`src/rtl/baud_rate_controller.sv`:
```
// baud_rate_controller
// Runtime-configurable baud timing: owns the divisor, emits a 16x oversample
// tick and a 1x bit tick, and swaps the divisor only while the UART is idle.
module baud_rate_controller #(
  parameter int DIV_W       = 16,
  parameter int DEFAULT_DIV = 325,
  parameter int MIN_DIV     = 2
) (
  input  logic             clk_50MHz,
  input  logic             reset,
  input  logic             enable,
  input  logic [DIV_W-1:0] cfg_div,
  input  logic             cfg_valid,
  output logic             cfg_ready,
  output logic             cfg_err,
  input  logic             uart_busy,
  output logic             tick,
  output logic             bit_tick,
  output logic [DIV_W-1:0] div_active,
  output logic [1:0]       state
);

  localparam logic [1:0] S_OFF  = 2'b00;
  localparam logic [1:0] S_RUN  = 2'b01;
  localparam logic [1:0] S_PEND = 2'b10;
  localparam logic [1:0] S_LOAD = 2'b11;

  localparam logic [DIV_W-1:0] LP_DEFAULT = DIV_W'(DEFAULT_DIV);
  localparam logic [DIV_W-1:0] LP_MIN     = DIV_W'(MIN_DIV);

  logic [1:0]       r_state;
  logic [DIV_W-1:0] r_cnt;
  logic [3:0]       r_sub;
  logic [DIV_W-1:0] r_div_active;
  logic [DIV_W-1:0] r_div_pend;
  logic             r_cfg_err;

  logic w_counting;
  logic w_tick;
  logic w_ready;
  logic w_handshake;
  logic w_accept;

  // Outputs decode straight from registers so the tick has no extra latency.
  // div_active never drops below MIN_DIV, so the subtraction cannot wrap.
  assign w_counting  = (r_state == S_RUN) || (r_state == S_PEND);
  assign w_tick      = w_counting && (r_cnt == r_div_active - DIV_W'(1));
  assign w_ready     = (r_state == S_OFF) || (r_state == S_RUN);
  assign w_handshake = cfg_valid && w_ready;
  assign w_accept    = w_handshake && (cfg_div >= LP_MIN);

  assign tick       = w_tick;
  assign bit_tick   = w_tick && (r_sub == 4'd15);
  assign cfg_ready  = w_ready;
  assign cfg_err    = r_cfg_err;
  assign div_active = r_div_active;
  assign state      = r_state;

  // Divisor counter and 16-tick subcounter; cleared whenever not counting
  // or when counting is about to stop.
  always_ff @(posedge clk_50MHz) begin
    // NOTE: sequential state uses non-blocking assignments so every flop
    // samples pre-edge values regardless of statement order.
    if (reset || !w_counting || !enable) begin
      r_cnt <= '0;
      r_sub <= '0;
    end else if (w_tick) begin
      r_cnt <= '0;
      r_sub <= r_sub + 4'd1;
    end else begin
      r_cnt <= r_cnt + DIV_W'(1);
    end
  end

  // Control FSM: divisor handshake, deferred load while the UART is busy,
  // and the one-cycle rejection flag.
  always_ff @(posedge clk_50MHz) begin
    if (reset) begin
      r_state      <= S_OFF;
      r_div_active <= LP_DEFAULT;
      r_div_pend   <= LP_DEFAULT;
      r_cfg_err    <= 1'b0;
    end else begin
      r_cfg_err <= w_handshake && !w_accept;
      case (r_state)
        S_OFF: begin
          if (w_accept) r_div_active <= cfg_div;
          if (enable)   r_state      <= S_RUN;
        end
        S_RUN: begin
          if (!enable) begin
            // A request arriving together with disable is applied directly.
            if (w_accept) r_div_active <= cfg_div;
            r_state <= S_OFF;
          end else if (w_accept) begin
            r_div_pend <= cfg_div;
            r_state    <= S_PEND;
          end
        end
        S_PEND: begin
          if (!enable) begin
            // Keep the pending request rather than dropping it.
            r_div_active <= r_div_pend;
            r_state      <= S_OFF;
          end else if (!uart_busy) begin
            r_state <= S_LOAD;
          end
        end
        default: begin
          r_div_active <= r_div_pend;
          r_state      <= enable ? S_RUN : S_OFF;
        end
      endcase
    end
  end

endmodule

```
`config.mk`:
```
export PLATFORM = asap7
export DESIGN_NAME = baud_rate_controller
export DESIGN_NICKNAME = d
export VERILOG_FILES = /design/src/rtl/baud_rate_controller.sv
export SDC_FILE = /design/constraint.sdc
export NUM_CORES = 1
export LEC_CHECK = 0
export BUFFER_PORTS_ARGS = -buffer_cell BUFx4_ASAP7_75t_R
export CAP_MARGIN = 5
export CORE_ASPECT_RATIO = 1.4
export CORE_MARGIN = 1.5
export CORE_UTILIZATION = 34
export CORNER = TC
export CTS_BUF_LIST = BUFx8_ASAP7_75t_R BUFx16f_ASAP7_75t_R
export CTS_CLUSTER_DIAMETER = 8
export CTS_CLUSTER_SIZE = 20
export DETAILED_ROUTE_END_ITERATION = 12
export SYNTH_ARGS = -nofsm -noshare
export SYNTH_HDL_FRONTEND = slang
export SYNTH_SLANG_ARGS = --single-unit
export TNS_END_PERCENT = 50
```
`constraint.sdc`:
```
# times in ps, capacitances in fF
create_clock -name clk_50MHz -period 670 [get_ports clk_50MHz]
set_input_delay 134 -clock clk_50MHz [delete_from_list [all_inputs] [get_ports clk_50MHz]]
set_output_delay 134 -clock clk_50MHz [all_outputs]
set_load 2 [all_outputs]
```
`asap7_excerpts/config.mk`:
```
# Some lines of asap7/config.mk
# A value set with ?= is a default, which the design's own settings replace.
export DONT_USE_CELLS          = *x1p*_ASAP7* *xp*_ASAP7*
export DONT_USE_CELLS          += SDF* ICG*
export MIN_ROUTING_LAYER       ?= M2
export MIN_CLK_ROUTING_LAYER   ?= M4
export MAX_ROUTING_LAYER       ?= M7
```
`asap7_excerpts/tech.lef`:
```
# Some lines of asap7/lef/asap7_tech_1x_201209.lef
LAYER M1
  TYPE ROUTING ;
  DIRECTION VERTICAL ;
  PITCH 0.036 ;
  WIDTH 0.018 ;
END M1
LAYER M2
  TYPE ROUTING ;
  DIRECTION HORIZONTAL ;
  WIDTH 0.018 ;
  PITCH 0.045 0.036 ;
END M2
LAYER M3
  TYPE ROUTING ;
  DIRECTION VERTICAL ;
  PITCH 0.036 ;
  WIDTH 0.018 ;
END M3
LAYER M4
  TYPE ROUTING ;
  DIRECTION HORIZONTAL ;
  PITCH 0.048 ;
  WIDTH 0.024 ;
END M4
LAYER M5
  TYPE ROUTING ;
  DIRECTION VERTICAL ;
  PITCH 0.048 ;
  WIDTH 0.024 ;
END M5
LAYER M6
  TYPE ROUTING ;
  DIRECTION HORIZONTAL ;
  PITCH 0.064 ;
  WIDTH 0.032 ;
END M6
LAYER M7
  TYPE ROUTING ;
  DIRECTION VERTICAL ;
  PITCH 0.064 ;
  WIDTH 0.032 ;
  TYPE ROUTING ;
  DIRECTION VERTICAL ;
END M7
# Some lines of asap7/lef/asap7sc7p5t_28_R_1x_220121a.lef
SITE asap7sc7p5t
  CLASS CORE ;
  SIZE 0.054 BY 0.270 ;
END asap7sc7p5t
```
`asap7_excerpts/setRC.tcl`:
```
# Some lines of asap7/setRC.tcl
# kohm/um and fF/um, for estimates until the routed wires are extracted.
set_layer_rc -layer M2 -resistance 4.62311E-02 -capacitance 1.84542E-01
set_layer_rc -layer M3 -resistance 3.63251E-02 -capacitance 1.53955E-01
set_layer_rc -layer M4 -resistance 2.03083E-02 -capacitance 1.89434E-01
set_layer_rc -layer M5 -resistance 1.93005E-02 -capacitance 1.71593E-01
set_layer_rc -layer M6 -resistance 1.18619E-02 -capacitance 1.76146E-01
set_layer_rc -layer M7 -resistance 1.25311E-02 -capacitance 1.47030E-01
set_wire_rc -signal -resistance 3.23151E-02 -capacitance 1.73323E-01
set_wire_rc -clock -resistance 5.13971E-02 -capacitance 1.44549E-01
```
`asap7_excerpts/cells.lib`:
```
/* Parts of the Liberty data used for synthesis and timing (excerpt, values as in the source). It
   holds, for a selection of cell families, the type with the most instances after synthesis of the
   first run. It also covers part of the worst setup path after layout of the first run. Delay
   tables are given for some arcs of that path. All files have the units and conditions of the
   first. Everything else is left out. */
/* asap7/lib/NLDM/asap7sc7p5t_AO_RVT_TT_nldm_211120.lib.gz */
library (asap7sc7p5t_AO_RVT_TT_nldm_211120) {
  delay_model : table_lookup;
  capacitive_load_unit (1,ff);
  leakage_power_unit : "1pW";
  time_unit : "1ps";
  voltage_unit : "1V";
  nom_temperature : 25;
  nom_voltage : 0.7;
  operating_conditions (PVT_0P7V_25C) {
    process : 1;
    temperature : 25;
    voltage : 0.7;
  }
  cell (AO21x1_ASAP7_75t_R) {
    area : 0.08748;
    leakage_power () {
      value : 121.333;
    }
    pin (Y) {
      direction : output;
      function : "(A1 * A2) + (B)";
    }
    pin (A1) {
      direction : input;
      capacitance : 0.556025;
    }
    pin (A2) {
      direction : input;
      capacitance : 0.57002;
    }
    pin (B) {
      direction : input;
      capacitance : 0.570737;
    }
  }
}
/* asap7/lib/NLDM/asap7sc7p5t_SEQ_RVT_TT_nldm_220123.lib */
library (asap7sc7p5t_SEQ_RVT_TT_nldm_220123) {
  lu_table_template (delay_template_7x7) {
    variable_1 : input_net_transition;
    variable_2 : total_output_net_capacitance;
  }
  cell (DFFHQNx1_ASAP7_75t_R) {
    area : 0.2916;
    leakage_power () {
      value : 229.737;
    }
    pin (QN) {
      direction : output;
      function : "IQN";
      timing () {
        related_pin : "CLK";
        timing_sense : non_unate;
        timing_type : rising_edge;
        cell_rise (delay_template_7x7) {
          index_1 ("5, 10, 20, 40, 80, 160, 320");
          index_2 ("0.72, 1.44, 2.88, 5.76, 11.52, 23.04, 46.08");
          values ( \
            "46.8856, 51.7585, 59.6949, 73.0025, 96.6372, 142.289, 233.065", \
            "48.6113, 53.4897, 61.4278, 74.7336, 98.3684, 144.016, 234.801", \
            "51.8696, 56.7494, 64.6866, 77.9935, 101.628, 147.28, 238.056", \
            "57.2704, 62.1524, 70.0953, 83.3979, 107.046, 152.682, 243.462", \
            "64.7174, 69.5804, 77.5282, 90.8352, 114.478, 160.117, 250.894", \
            "74.8327, 79.7006, 87.6505, 100.964, 124.6, 170.263, 261.046", \
            "88.0252, 92.9301, 100.866, 114.184, 137.832, 183.475, 274.383" \
          );
        }
      }
    }
    pin (CLK) {
      direction : input;
      capacitance : 0.474736;
    }
    pin (D) {
      direction : input;
      capacitance : 0.558822;
    }
    ff (IQN,IQNN) {
      clocked_on : "CLK";
      next_state : "!D";
    }
  }
}
/* asap7/lib/NLDM/asap7sc7p5t_SIMPLE_RVT_TT_nldm_211120.lib.gz */
library (asap7sc7p5t_SIMPLE_RVT_TT_nldm_211120) {
  lu_table_template (delay_template_7x7_x1) {
    variable_1 : input_net_transition;
    variable_2 : total_output_net_capacitance;
  }
  cell (NAND2x1_ASAP7_75t_R) {
    area : 0.08748;
    leakage_power () {
      value : 91.2355;
    }
    pin (Y) {
      direction : output;
      function : "(!A) + (!B)";
    }
    pin (A) {
      direction : input;
      capacitance : 0.990183;
    }
    pin (B) {
      direction : input;
      capacitance : 0.990331;
    }
  }
  cell (NOR3x1_ASAP7_75t_R) {
    area : 0.16038;
    pin (Y) {
      direction : output;
      function : "(!A * !B * !C)";
      timing () {
        related_pin : "C";
        timing_sense : negative_unate;
        timing_type : combinational;
        cell_rise (delay_template_7x7_x1) {
          index_1 ("5, 10, 20, 40, 80, 160, 320");
          index_2 ("0.72, 1.44, 2.88, 5.76, 11.52, 23.04, 46.08");
          values ( \
            "12.0321, 14.9202, 20.6412, 31.9826, 54.6445, 99.9219, 190.471", \
            "13.4877, 16.3987, 22.1315, 33.496, 56.1816, 101.453, 191.986", \
            "15.7965, 18.8082, 24.5645, 35.9626, 58.6517, 103.944, 194.475", \
            "18.843, 22.2497, 28.55, 40.202, 62.868, 108.166, 198.748", \
            "22.5935, 26.7052, 34.0624, 47.1156, 70.664, 116.181, 206.668", \
            "26.2197, 31.7425, 41.047, 56.7004, 83.5172, 131.497, 222.119", \
            "27.927, 35.6728, 48.6768, 69.0319, 101.833, 156.705, 252.685" \
          );
        }
      }
    }
    pin (A) {
      direction : input;
      capacitance : 1.31584;
    }
    pin (B) {
      direction : input;
      capacitance : 1.27821;
    }
    pin (C) {
      direction : input;
      capacitance : 1.2352;
    }
  }
}
```
Word level (Yosys, flattened, before mapping)

Index checks and enable logic that the tools add are counted.

Order comparisons: 1
Eq/ne operators: 9
$add $sub $neg: 3
Muxes and demuxes: 11
Reduce and logical (&&, ||, !) cells: 17

Operators by type and width:

| kind                                                 | number |
|---|---|
| two-way mux 16 bit                                   | 3 |
| one-hot mux 16 bit (3 select lines)                  | 1 |
| adder 16 x 1 -> 16 bit, second input constant        | 1 |
| == test 16 bit                                       | 1 |
| >= comparator 16 x 2 -> 1 bit, second input constant | 1 |
| subtractor 16 x 1 -> 16 bit, second input constant   | 1 |
| two-way mux 2 bit                                    | 5 |
| != test 2 bit, second input constant                 | 3 |
| != test 3 bit, second input constant                 | 2 |
| one-hot mux 2 bit (3 select lines)                   | 1 |
| AND reduction 3 bit                                  | 2 |
| logical AND 1 bit                                    | 5 |
| adder 4 x 1 -> 4 bit, second input constant          | 1 |
| == test 4 bit, second input constant                 | 1 |
| logical OR 1 bit                                     | 4 |
| logical NOT 1 bit                                    | 3 |
| == test 2 x 1 -> 1 bit, second input constant        | 1 |
| == test 2 bit, second input constant                 | 1 |
| logical NOT 2 bit                                    | 1 |
| AND reduction 2 bit                                  | 1 |
| OR reduction 2 bit                                   | 1 |
| two-way mux 1 bit                                    | 1 |

Bits in registers: 55
Word-level logic and storage cells: 47

Depth between registers and ports, before layout

Gate-level depths: netlist of the first run.

Word-level depth: 7
Depth in mapped cells: 9
Gate-level depth less buffers: 7

Worst setup path after synthesis of the first run

Ideal clock, no wire load.

Path kind: flip-flop to output port
Start: register r_div_active[2], in the netlist div_active[2]
End: output bit_tick
Slack: 215.3 ps
Arrival time: 320.7 ps
Required time: 536.0 ps
Buffers on the path: 0
Cell stages (with the launch flop): 7
Path through: DFFHQNx1 -> AND5x2 -> AND5x1 -> XNOR2x2 -> AND5x1 -> AND3x1 -> AND5x1

Longest elaborated chain between the ends: 4

Ends and longest elaborated chain:

| item                        | line | RTL |
|---|---|---|
| start, declared             | 34   | `logic [DIV_W-1:0] r_div_active;` |
| start signal, assigned      | 87   | `if (w_accept) r_div_active <= cfg_div;` |
| start signal, assigned      | 93   | `if (w_accept) r_div_active <= cfg_div;` |
| start signal, assigned      | 103  | `r_div_active <= r_div_pend;` |
| subtractor 16 x 1 -> 16 bit | 47   | `assign w_tick = w_counting && (r_cnt == r_div_active - DIV_W'(1));` |
| == test 16 bit              | 47   |  |
| logical AND 1 bit           | 47   |  |
| logical AND 1 bit           | 53   | `assign bit_tick = w_tick && (r_sub == 4'd15);` |
| end, declared               | 18   | `output logic bit_tick,` |

Every way passes these cells.

Final worst setup path of the first run

Ends and elaborated chain as after synthesis.

The excerpt's cells in the synthesized netlist of the first run

Instances and area:

| cell                          | number | area (um^2) |
|---|---|---|
| DFFHQNx1                      | 55     | 16.038 |
| NAND2x1                       | 49     | 4.287 |
| AO21x1                        | 30     | 2.624 |
| NOR3x1                        | 3      | 0.481 |
| types not in the excerpt (24) | 209    | 20.806 |
| total                         | 346    | 44.236 |

Cell delays on the worst setup path of the routed design of the first run

Extracted parasitics: loads include the wires, and delays are computed at the effective capacitance, not at the whole load.

Path kind: flip-flop to output port
Clock arrival at the launching flip-flop: 50.0 ps

Arcs:

| cell     | pins      | edges        | wire delay to the input (ps) | slew at the input (ps) | load (fF) | cell delay (ps) |
|---|---|---|---|---|---|---|
| DFFHQNx1 | CLK to QN | rise to rise | 0.0                          | 20.5                   | 5.23      | 75.4 |
| AND5x2   | C to Y    | rise to rise | 0.6                          | 58.5                   | 7.05      | 60.4 |
| AND3x1   | C to Y    | rise to rise | 0.9                          | 42.6                   | 1.81      | 34.7 |
| XNOR2x2  | A to Y    | rise to fall | 0.2                          | 23.6                   | 0.60      | 37.3 |
| OR5x1    | E to Y    | fall to fall | 0.0                          | 9.0                    | 2.09      | 54.0 |
| NOR3x1   | C to Y    | fall to rise | 0.2                          | 26.8                   | 3.05      | 26.5 |
| AND5x1   | D to Y    | rise to rise | 0.2                          | 35.0                   | 0.80      | 45.1 |
| BUFx4    | A to Y    | rise to rise | 0.1                          | 17.2                   | 2.16      | 27.0 |

Arrival time: 412.8 ps
Required time: 536.0 ps
Slack: 123.2 ps

==> impl_metrics.ini, run 1 <==
[clock_network]
cts_setup_buffers = 0
path_clk_slew_ps = 21
cts_resized = 0
cts_sinks = 55
clockBufferDepth = 2
clock_latency_ps = 51
cts_root_buffer = BUFx8
htreeDepth = 2
cts_buffers = 5
hold_buffers = 0
cts_tree = done

[final_layout]
area_growth_pct = 16.7
nets = 402
layout_commonest_cell = DFFHQNx1
drive_above_1_share_pct = 36.1
layout_common_cells = DFFHQNx1, NAND2x1, BUFx4
diodes = 0
postLayoutCoreUtil_pct = 40.6
fillCellCount = 644

[floorplanning]
die_area_um2 = 209
start_util_pct = 34.8
coreArea_um2 = 127
rows = 49
ioPinCount = 43
die_h_um = 16.5
fp.dieW_um = 12.6

[power]
p_leak_nw = 45.3
p_per_area_nw_per_um2 = 4030
peakVddDrop_mv = 1.19

[critical_path]
reg2reg_from = r_cnt[0]
critPathMaxFanout = 9
r2r_cells = 7
cp.arrival_ps = 413
worstPathRequired_ps = 536
endpoint_kind = output pin
worstSetupStartpointType = flip-flop
crit_type = flip-flop to output pin
reg2reg_slack_ps = 266
timing.rr.end = r_cnt[15]

[logic_synthesis]
synth_comb_area_leader = simple AND/OR/NAND/NOR gates
avgSynthCellArea_um2 = 0.128
yosys_warnings = 1
synthDistinctLibCells = 28
synth-seq-cells = 55
seq_area_frac_synth_pct = 36.3
synthSimpleGateAreaFrac_pct = 32.1
synth_area_um2 = 44.2
synth-xor-area-share_pct = 9.79
synthAdderAreaFrac_pct = 0.297
synth_fp_nets = 367
synth_compound_area_share_pct = 15.9
synthCells = 346

[sta]
setup_viol = 0
fin_tns_setup_ps = 0
fmax_ghz = 1.83
slew_viol_final = 0
worst_pin_slew_ps = 175
hold_viol = 0
min_period_ps = 547
finalCritPeriodShare_pct = 81.6
rsz0062_at_grt = false
slew_headroom_pct = 45.4
clock_skew_ps = 3.49

[flow_run]
cap_violations = 0

[placed_design]
io_buffers = 42
hpwl_um = 616
gp_congestion = 0.551

[drt]
ant_nets = 0
avgViaCountPerCell = 6.14
dr_wl_m4_um = 40
via_count = 2945
wirelength_um = 791
drc = 0
detail_route.iter0.violations = 98
wl_m3_um = 391
wl_per_cell_um = 1.65
drtPass1Iterations = 4
m2Wirelength_um = 325

[grt]
grt_pass1_wl_mm = 1.27
grt_pass1_vias = 2696
grt_use_total_pct = 4.61
grt_overflow = 0
grt_max_degree = 33

[min_path]
holdPathStages = 2
hold_path_class = flip-flop to flip-flop
hold_path_end = r_div_pend[8]
hp-start = r_div_pend[8]

[run_status]
status = complete, no violations
==> critical path, cell delays in order (launching register included) <==
cell	delay (ps)
DFFHQNx1	75
AND5x2	60
AND3x1	35
XNOR2x2	37
OR5x1	54
NOR3x1	26
AND5x1	45
BUFx4	27
==> final cells by class <==
cell class                 instances  area [um^2]  area share [%]
clock buffer                       6         1.05            2.03
clock inverter                     2        0.190           0.367
inverter                          27         1.18            2.29
multi-input combinational        246         25.7            49.7
sequential                        55         16.0            31.1
tap                               98         2.86            5.54
timing repair buffer              46         4.64            8.98
==> worst max path at each step <==
stage                  startpoint             end  slack [ps]  depth (start not counted)
floorplan           div_active[2]        bit_tick         215                          6
global placement       cfg_div[7]  r_div_pend[15]         182                          9
detailed placement  div_active[2]        bit_tick         180                          7
CTS                 div_active[2]        bit_tick         121                          7
global route        div_active[2]        bit_tick         111                          7
finish              div_active[2]        bit_tick         123                          7
==> where the power goes <==
group          total [mW]  switching (mW)  leakage (nW)  internal [mW]
logic              0.0352          0.0147          31.5         0.0204
clock network      0.0662          0.0339          1.66         0.0323
registers           0.107         0.00547          12.1          0.101
total               0.208          0.0541          45.3          0.154
==> metrics by stage <==
stage | power (mW) | cells | area (um^2) | hold slack [ps] | setup slack [ps]
after floorplan | 0.136 | 346 | 44.2 | 68.3 | 215
after global placement | 0.146 | 472 | 50.4 | 69.9 | 182
after detailed placement | 0.146 | 472 | 50.4 | 70.4 | 180
after CTS | 0.209 | 480 | 51.6 | 70.7 | 121
after global routing | 0.213 | 480 | 51.6 | 73.6 | 111
final | 0.208 | 480 | 51.6 | 70.2 | 123
==> cells by family after synthesis <==
group	after synthesis
AO/OA/AOI/OAI	67
XOR/XNOR	27
adder cells (fa/ha/maj)	1
buffers and inverters	45
flip-flops	55
AND/OR/NAND/NOR	151
==> routing by layer <==
| layer | track usage [%] | share of wire [%] |
|---|---|---|
| M6 | 0 | 0 |
| M5 | 1.70 | 4.3 |
| M7 | 0 | 0 |
| M3 | 9.57 | 49 |
| M4 | 1.37 | 5.1 |
| M2 | 9.74 | 41 |
==> synthesized netlist by cell type <==
master    count  share of area [%]
AND2x2        9                1.8
BUFx3         2               0.40
BUFx2        16                2.6
AO31x2        1               0.53
MAJx2         1               0.30
AO22x1        1               0.30
OR2x2        14                2.8
NOR2x1       16                3.2
AND2x4        1               0.33
NAND3x1       2               0.73
AND4x1        5                1.2
AO21x1       30                5.9
DFFHQNx1     55                 36
XNOR2x2      17                6.2
OAI21x1       4                1.1
OA21x2        3               0.69
NOR3x1        3                1.1
INVx1        27                2.7
AND3x1       26                5.1
OR5x1         3               0.79
OR4x1         7                1.6
XOR2x2       10                3.6
AOI21x1       1               0.26
AND5x2        1               0.66
OR3x1        12                2.4
AND5x1        3               0.79
OA211x2      27                7.1
NAND2x1      49                9.7
==> sequential cells by signal, indices dropped and copies added (netlist names) <==
signal      flops
cfg_err         1
r_cnt          16
div_active     16
r_div_pend     16
r_sub           4
state           2
(Power assumes the default switching activity.)
==> run 2: changes to the inputs <==
- clock period: 670 -> 545 ps (I/O delays scaled with it)
==> run 2 against run 1 <==
Cell count unchanged. First-iteration DRC count shrank 34%. Clock power rose by 27%. Register-to-register slack got worse by 120 ps. Highest routed layer unchanged. Power is 24% higher. Worst setup slack worse by 98 ps. Final area grew 0.23%. Largest power group unchanged. Critical path type unchanged. Sequential power grew 22%. Global-route usage rose by 0.054 points. Sequential share of layout area down 0.070 points. Largest cell class unchanged. Clock skew fell by 0.41 ps.
==> impl_metrics.ini, run 2 (synthesized netlist as in run 1, its figures left out) <==
[critical_path]
cp.arrival_ps = 411
path_delay_family = simple AND/OR/NAND/NOR gates
worstPathRequired_ps = 436
crit_type = flip-flop to output pin
critPathMaxFanout = 9
cp_num_buf_inv = 1
crit_path_top_delay_cell = DFFHQNx1
worstSetupStartpointType = flip-flop
cp_cell_sequence = AND5x2 -> AND3x1 -> XNOR2x2 -> OR5x1 -> NOR3x1 -> AND5x1 -> BUFx4
slowest_delay_ps = 75
endpoint_kind = output pin

[sta]
hold_viol = 0
slew_headroom_pct = 67.1
worst_pin_slew_ps = 105
min_period_ps = 520
finalCritPeriodShare_pct = 95.4
worst_slack_ps = 25.3
slew_viol_final = 0
setup_viol = 0
fmax_ghz = 1.92
fin_tns_setup_ps = 0
rsz0062_at_grt = false
clock_skew_ps = 3.09

[final_layout]
drive_above_1_share_pct = 36.1
layout_commonest_cell = DFFHQNx1
nets = 403
regArea_um2 = 16.0
area_growth_pct = 17.0
multi_input_area_um2 = 25.7
instances_no_fill = 480
design_area_um2 = 51.7
layout_common_cells = DFFHQNx1, NAND2x1, BUFx4
diodes = 0
fillCellCount = 636

[run_status]
status = complete, no violations

[placed_design]
gp_congestion = 0.552
place_ws_ps = 80.2
io_buffers = 42
hpwl_um = 603
placed_area_um2 = 50.5
dp_cells = 473

[clock_network]
cts_buffers = 5
cts_resized = 0
cts_tree = done
clockBufferDepth = 2
htreeDepth = 2
hold_buffers = 0
path_clk_slew_ps = 20
cts_root_buffer = BUFx8
clock_latency_ps = 50
cts_setup_buffers = 0
cts_sinks = 55

[power]
peakVddDrop_mv = 1.77
p_per_area_nw_per_um2 = 5000
p_leak_nw = 45.5

[grt]
grt_max_degree = 33
grt_use_total_pct = 4.67
grt_pass1_wl_mm = 1.29
grt_overflow = 0
grt_pass1_vias = 2735

[floorplanning]
coreArea_um2 = 127
ioPinCount = 43
fp.dieW_um = 12.6
die_h_um = 16.5
die_area_um2 = 209
rows = 49
start_util_pct = 34.8

[drt]
ant_nets = 0
wl_per_cell_um = 1.67
via_count = 2968
drc = 0
avgViaCountPerCell = 6.18
m2Wirelength_um = 339
drtPass1Iterations = 4
wirelength_um = 803
dr_wl_m4_um = 35
wl_m3_um = 388
detail_route.iter0.violations = 65

[flow_run]
cap_violations = 0

[min_path]
hold_path_class = flip-flop to flip-flop
-- run 2: changes by cell type in the layout (fill, tap and decap cells not counted) --
cell     change
BUFx3        +1
BUFx16f      +1
INVx6        -1
BUFx8        -1
-- run 2: final timing paths --
kind | start | to | slack, ps | cells after the start
worst min-delay path | r_div_pend[8] | r_div_pend[8] | 70 | 2
worst max register to register | r_cnt[0] | r_cnt[15] | 142 | 7
worst min register to register | r_div_pend[8] | r_div_pend[8] | 70 | 2
worst max-delay path | div_active[2] | bit_tick | 25 | 7
-- run 2: worst reg2reg max path, stage by stage (launching register included) --
cell	delay, ps
DFFHQNx1	77
OR5x1	64
OR3x1	47
OR4x1	54
OR3x1	48
OR4x1	49
XOR2x2	37
AND2x4	18
-- run 2: through the flow --
stage / power, mW / hold WS, ps / utilization, %
global route: 0.265 / 72.1 / 40.7
CTS: 0.261 / 70.2 / 40.7
floorplan: 0.167 / 68.3 / -
detailed placement: 0.180 / 69.4 / 39.7
global placement: 0.179 / 70.0 / 39.7
finish: 0.259 / 70.0 / 40.7
-- run 2: cell type report --
class / instances / area share [%]
multi-input combinational: 246 / 49.6
sequential: 55 / 31.0
timing repair buffer: 47 / 9.13
tap: 98 / 5.52
clock buffer: 6 / 2.31
inverter: 27 / 2.28
clock inverter: 1 / 0.141
-- run 2: report_power, final --
group          leakage (nW)  internal [mW]  switching (mW)
sequential             12.1          0.124         0.00645
clock                  1.78         0.0447          0.0393
combinational          31.6         0.0252          0.0185
total                  45.5          0.194          0.0643
-- run 2: metal layers --
layer	GRT usage [%]	part of all wire (%)
M2	10.1	42
M3	9.50	48
M4	1.16	4.4
M5	1.95	4.9
M6	0	0
M7	0	0
==> run 3: changes to the inputs <==
- MAX_ROUTING_LAYER: unset -> M5
==> run 3 against run 2 <==
Sequential cell count stayed put. Global-route usage is 1.5 points higher. Routed wire length is 0.12% lower. Sequential power hardly changed. Combinational power is essentially flat. First-iteration DRC count is 22% higher. Cell count grew 0.21%. Clock power decreased by 13%.
==> impl_metrics.ini, run 3 (synthesized netlist as in run 1, its figures left out) <==
[critical_path]
crit_path_top_delay_cell = DFFHQNx1
timing.rr.end = r_cnt[15]
critPathMaxFanout = 9
worstPathRequired_ps = 436
reg2reg_slack_ps = 142
slowest_delay_ps = 75
r2r_cells = 7
cp.arrival_ps = 411
endpoint_kind = output pin
worstSetupStartpointType = flip-flop
crit_type = flip-flop to output pin
cp_cell_sequence = AND5x2 -> AND3x1 -> XNOR2x2 -> OR5x1 -> NOR3x1 -> AND5x1 -> BUFx4
reg2reg_from = r_cnt[0]

[floorplanning]
rows = 49
die_area_um2 = 209
ioPinCount = 43
fp.dieW_um = 12.6
coreArea_um2 = 127
start_util_pct = 34.8
die_h_um = 16.5

[drt]
ant_nets = 0
drc = 0
wirelength_um = 802
wl_per_cell_um = 1.67
drtPass1Iterations = 4
via_count = 2968
dr_wl_m4_um = 36
detail_route.iter0.violations = 79
avgViaCountPerCell = 6.17
m2Wirelength_um = 331
wl_m3_um = 392

[final_layout]
design_area_um2 = 51.5
area_growth_pct = 16.5
layout_common_cells = DFFHQNx1, NAND2x1, BUFx4
diodes = 0
nets = 403
drive_above_1_share_pct = 36.0
layout_commonest_cell = DFFHQNx1

[sta]
min_period_ps = 520
worst_pin_slew_ps = 103
setup_viol = 0
worst_slack_ps = 24.8
clock_skew_ps = 3.74
slew_viol_final = 0
slew_headroom_pct = 67.7
hold_viol = 0
finalCritPeriodShare_pct = 95.4
rsz0062_at_grt = false
hold-worst-slack_ps = 70.5
fmax_ghz = 1.92
fin_tns_setup_ps = 0

[min_path]
hold_path_end = r_div_pend[8]
holdPathStages = 2
hp-start = r_div_pend[8]
hold_path_class = flip-flop to flip-flop

[clock_network]
cts_buffers = 5
cts_setup_buffers = 0
hold_buffers = 0
clock_latency_ps = 51
path_clk_slew_ps = 20
clockBufferDepth = 2
cts_resized = 0
htreeDepth = 2
cts_sinks = 55
cts_tree = done
cts_root_buffer = BUFx8

[power]
internal-power_mw = 0.183
p_switching_mw = 0.0647
clockPowerShare_pct = 29.5
power_mw = 0.248
peakVddDrop_mv = 1.80
combPwrFrac_pct = 17.7
p_leak_nw = 45.1
p_seq_share_pct = 52.8
p_per_area_nw_per_um2 = 4810
switching_share_pct = 26.1

[flow_run]
cap_violations = 0

[placed_design]
io_buffers = 42
gp_congestion = 0.593
placed_area_um2 = 50.5
hpwl_um = 610
place_ws_ps = 80.7

[grt]
grt_max_degree = 33
grt_pass1_wl_mm = 1.30
grt_pass1_vias = 2798
grt_use_total_pct = 6.15
grt_overflow = 0

[run_status]
status = complete, no violations
-- run 3: changes by cell type in the layout (fill, tap and decap cells not counted) --
| cell | change |
|---|---|
| BUFx16f | -1 |
| INVx1 | +1 |
| INVx3 | +1 |
-- run 3: how the worst max path moves through the flow --
stage / from / endpoint / slack [ps]
floorplan: div_active[2] / bit_tick / 115
global placement: div_active[2] / bit_tick / 85
detailed placement: div_active[2] / bit_tick / 81
CTS: div_active[2] / bit_tick / 24
global route: div_active[2] / bit_tick / 13
finish: div_active[2] / bit_tick / 25
-- run 3: cell type report --
type	count	area, um^2
clock inverter	3	0.190
clock buffer	5	0.875
tap	98	2.86
timing repair buffer	47	4.72
fill	690	75.6
inverter	27	1.18
sequential	55	16.0
multi-input combinational	246	25.7
-- run 3: routing by layer --
metal	part of all wire, %	vias up	GRT usage [%]
M7	0	-	-
M6	0	0	-
M5	5.2	0	2.07
M4	4.5	30	1.14
M3	49	105	9.64
M2	41	1584	10.1
M1	-	1249	-
-- run 3: power groups by stage --
stage               Clock (mW)  Sequential, mW  Combinational (mW)
finish                  0.0730           0.131              0.0438
global route            0.0780           0.131              0.0460
CTS                     0.0744           0.131              0.0442
detailed placement           0           0.135              0.0440
global placement             0           0.135              0.0440
floorplan                    0           0.133              0.0333
-- run 3: critical path, delay by kind of cell (launching register included) --
family        cells  cell delay, ps
simple gates      5             221
flops             1              75
xor+xnor          1              38
buf+inv           1              27
-- run 3: stage by stage --
| step | instances | utilization [%] |
|---|---|---|
| after detailed placement | 473 | 39.7 |
| after global placement | 473 | 39.7 |
| after global routing | 481 | 40.5 |
| final | 481 | 40.5 |
| after CTS | 481 | 40.5 |
| after floorplan | 346 | - |
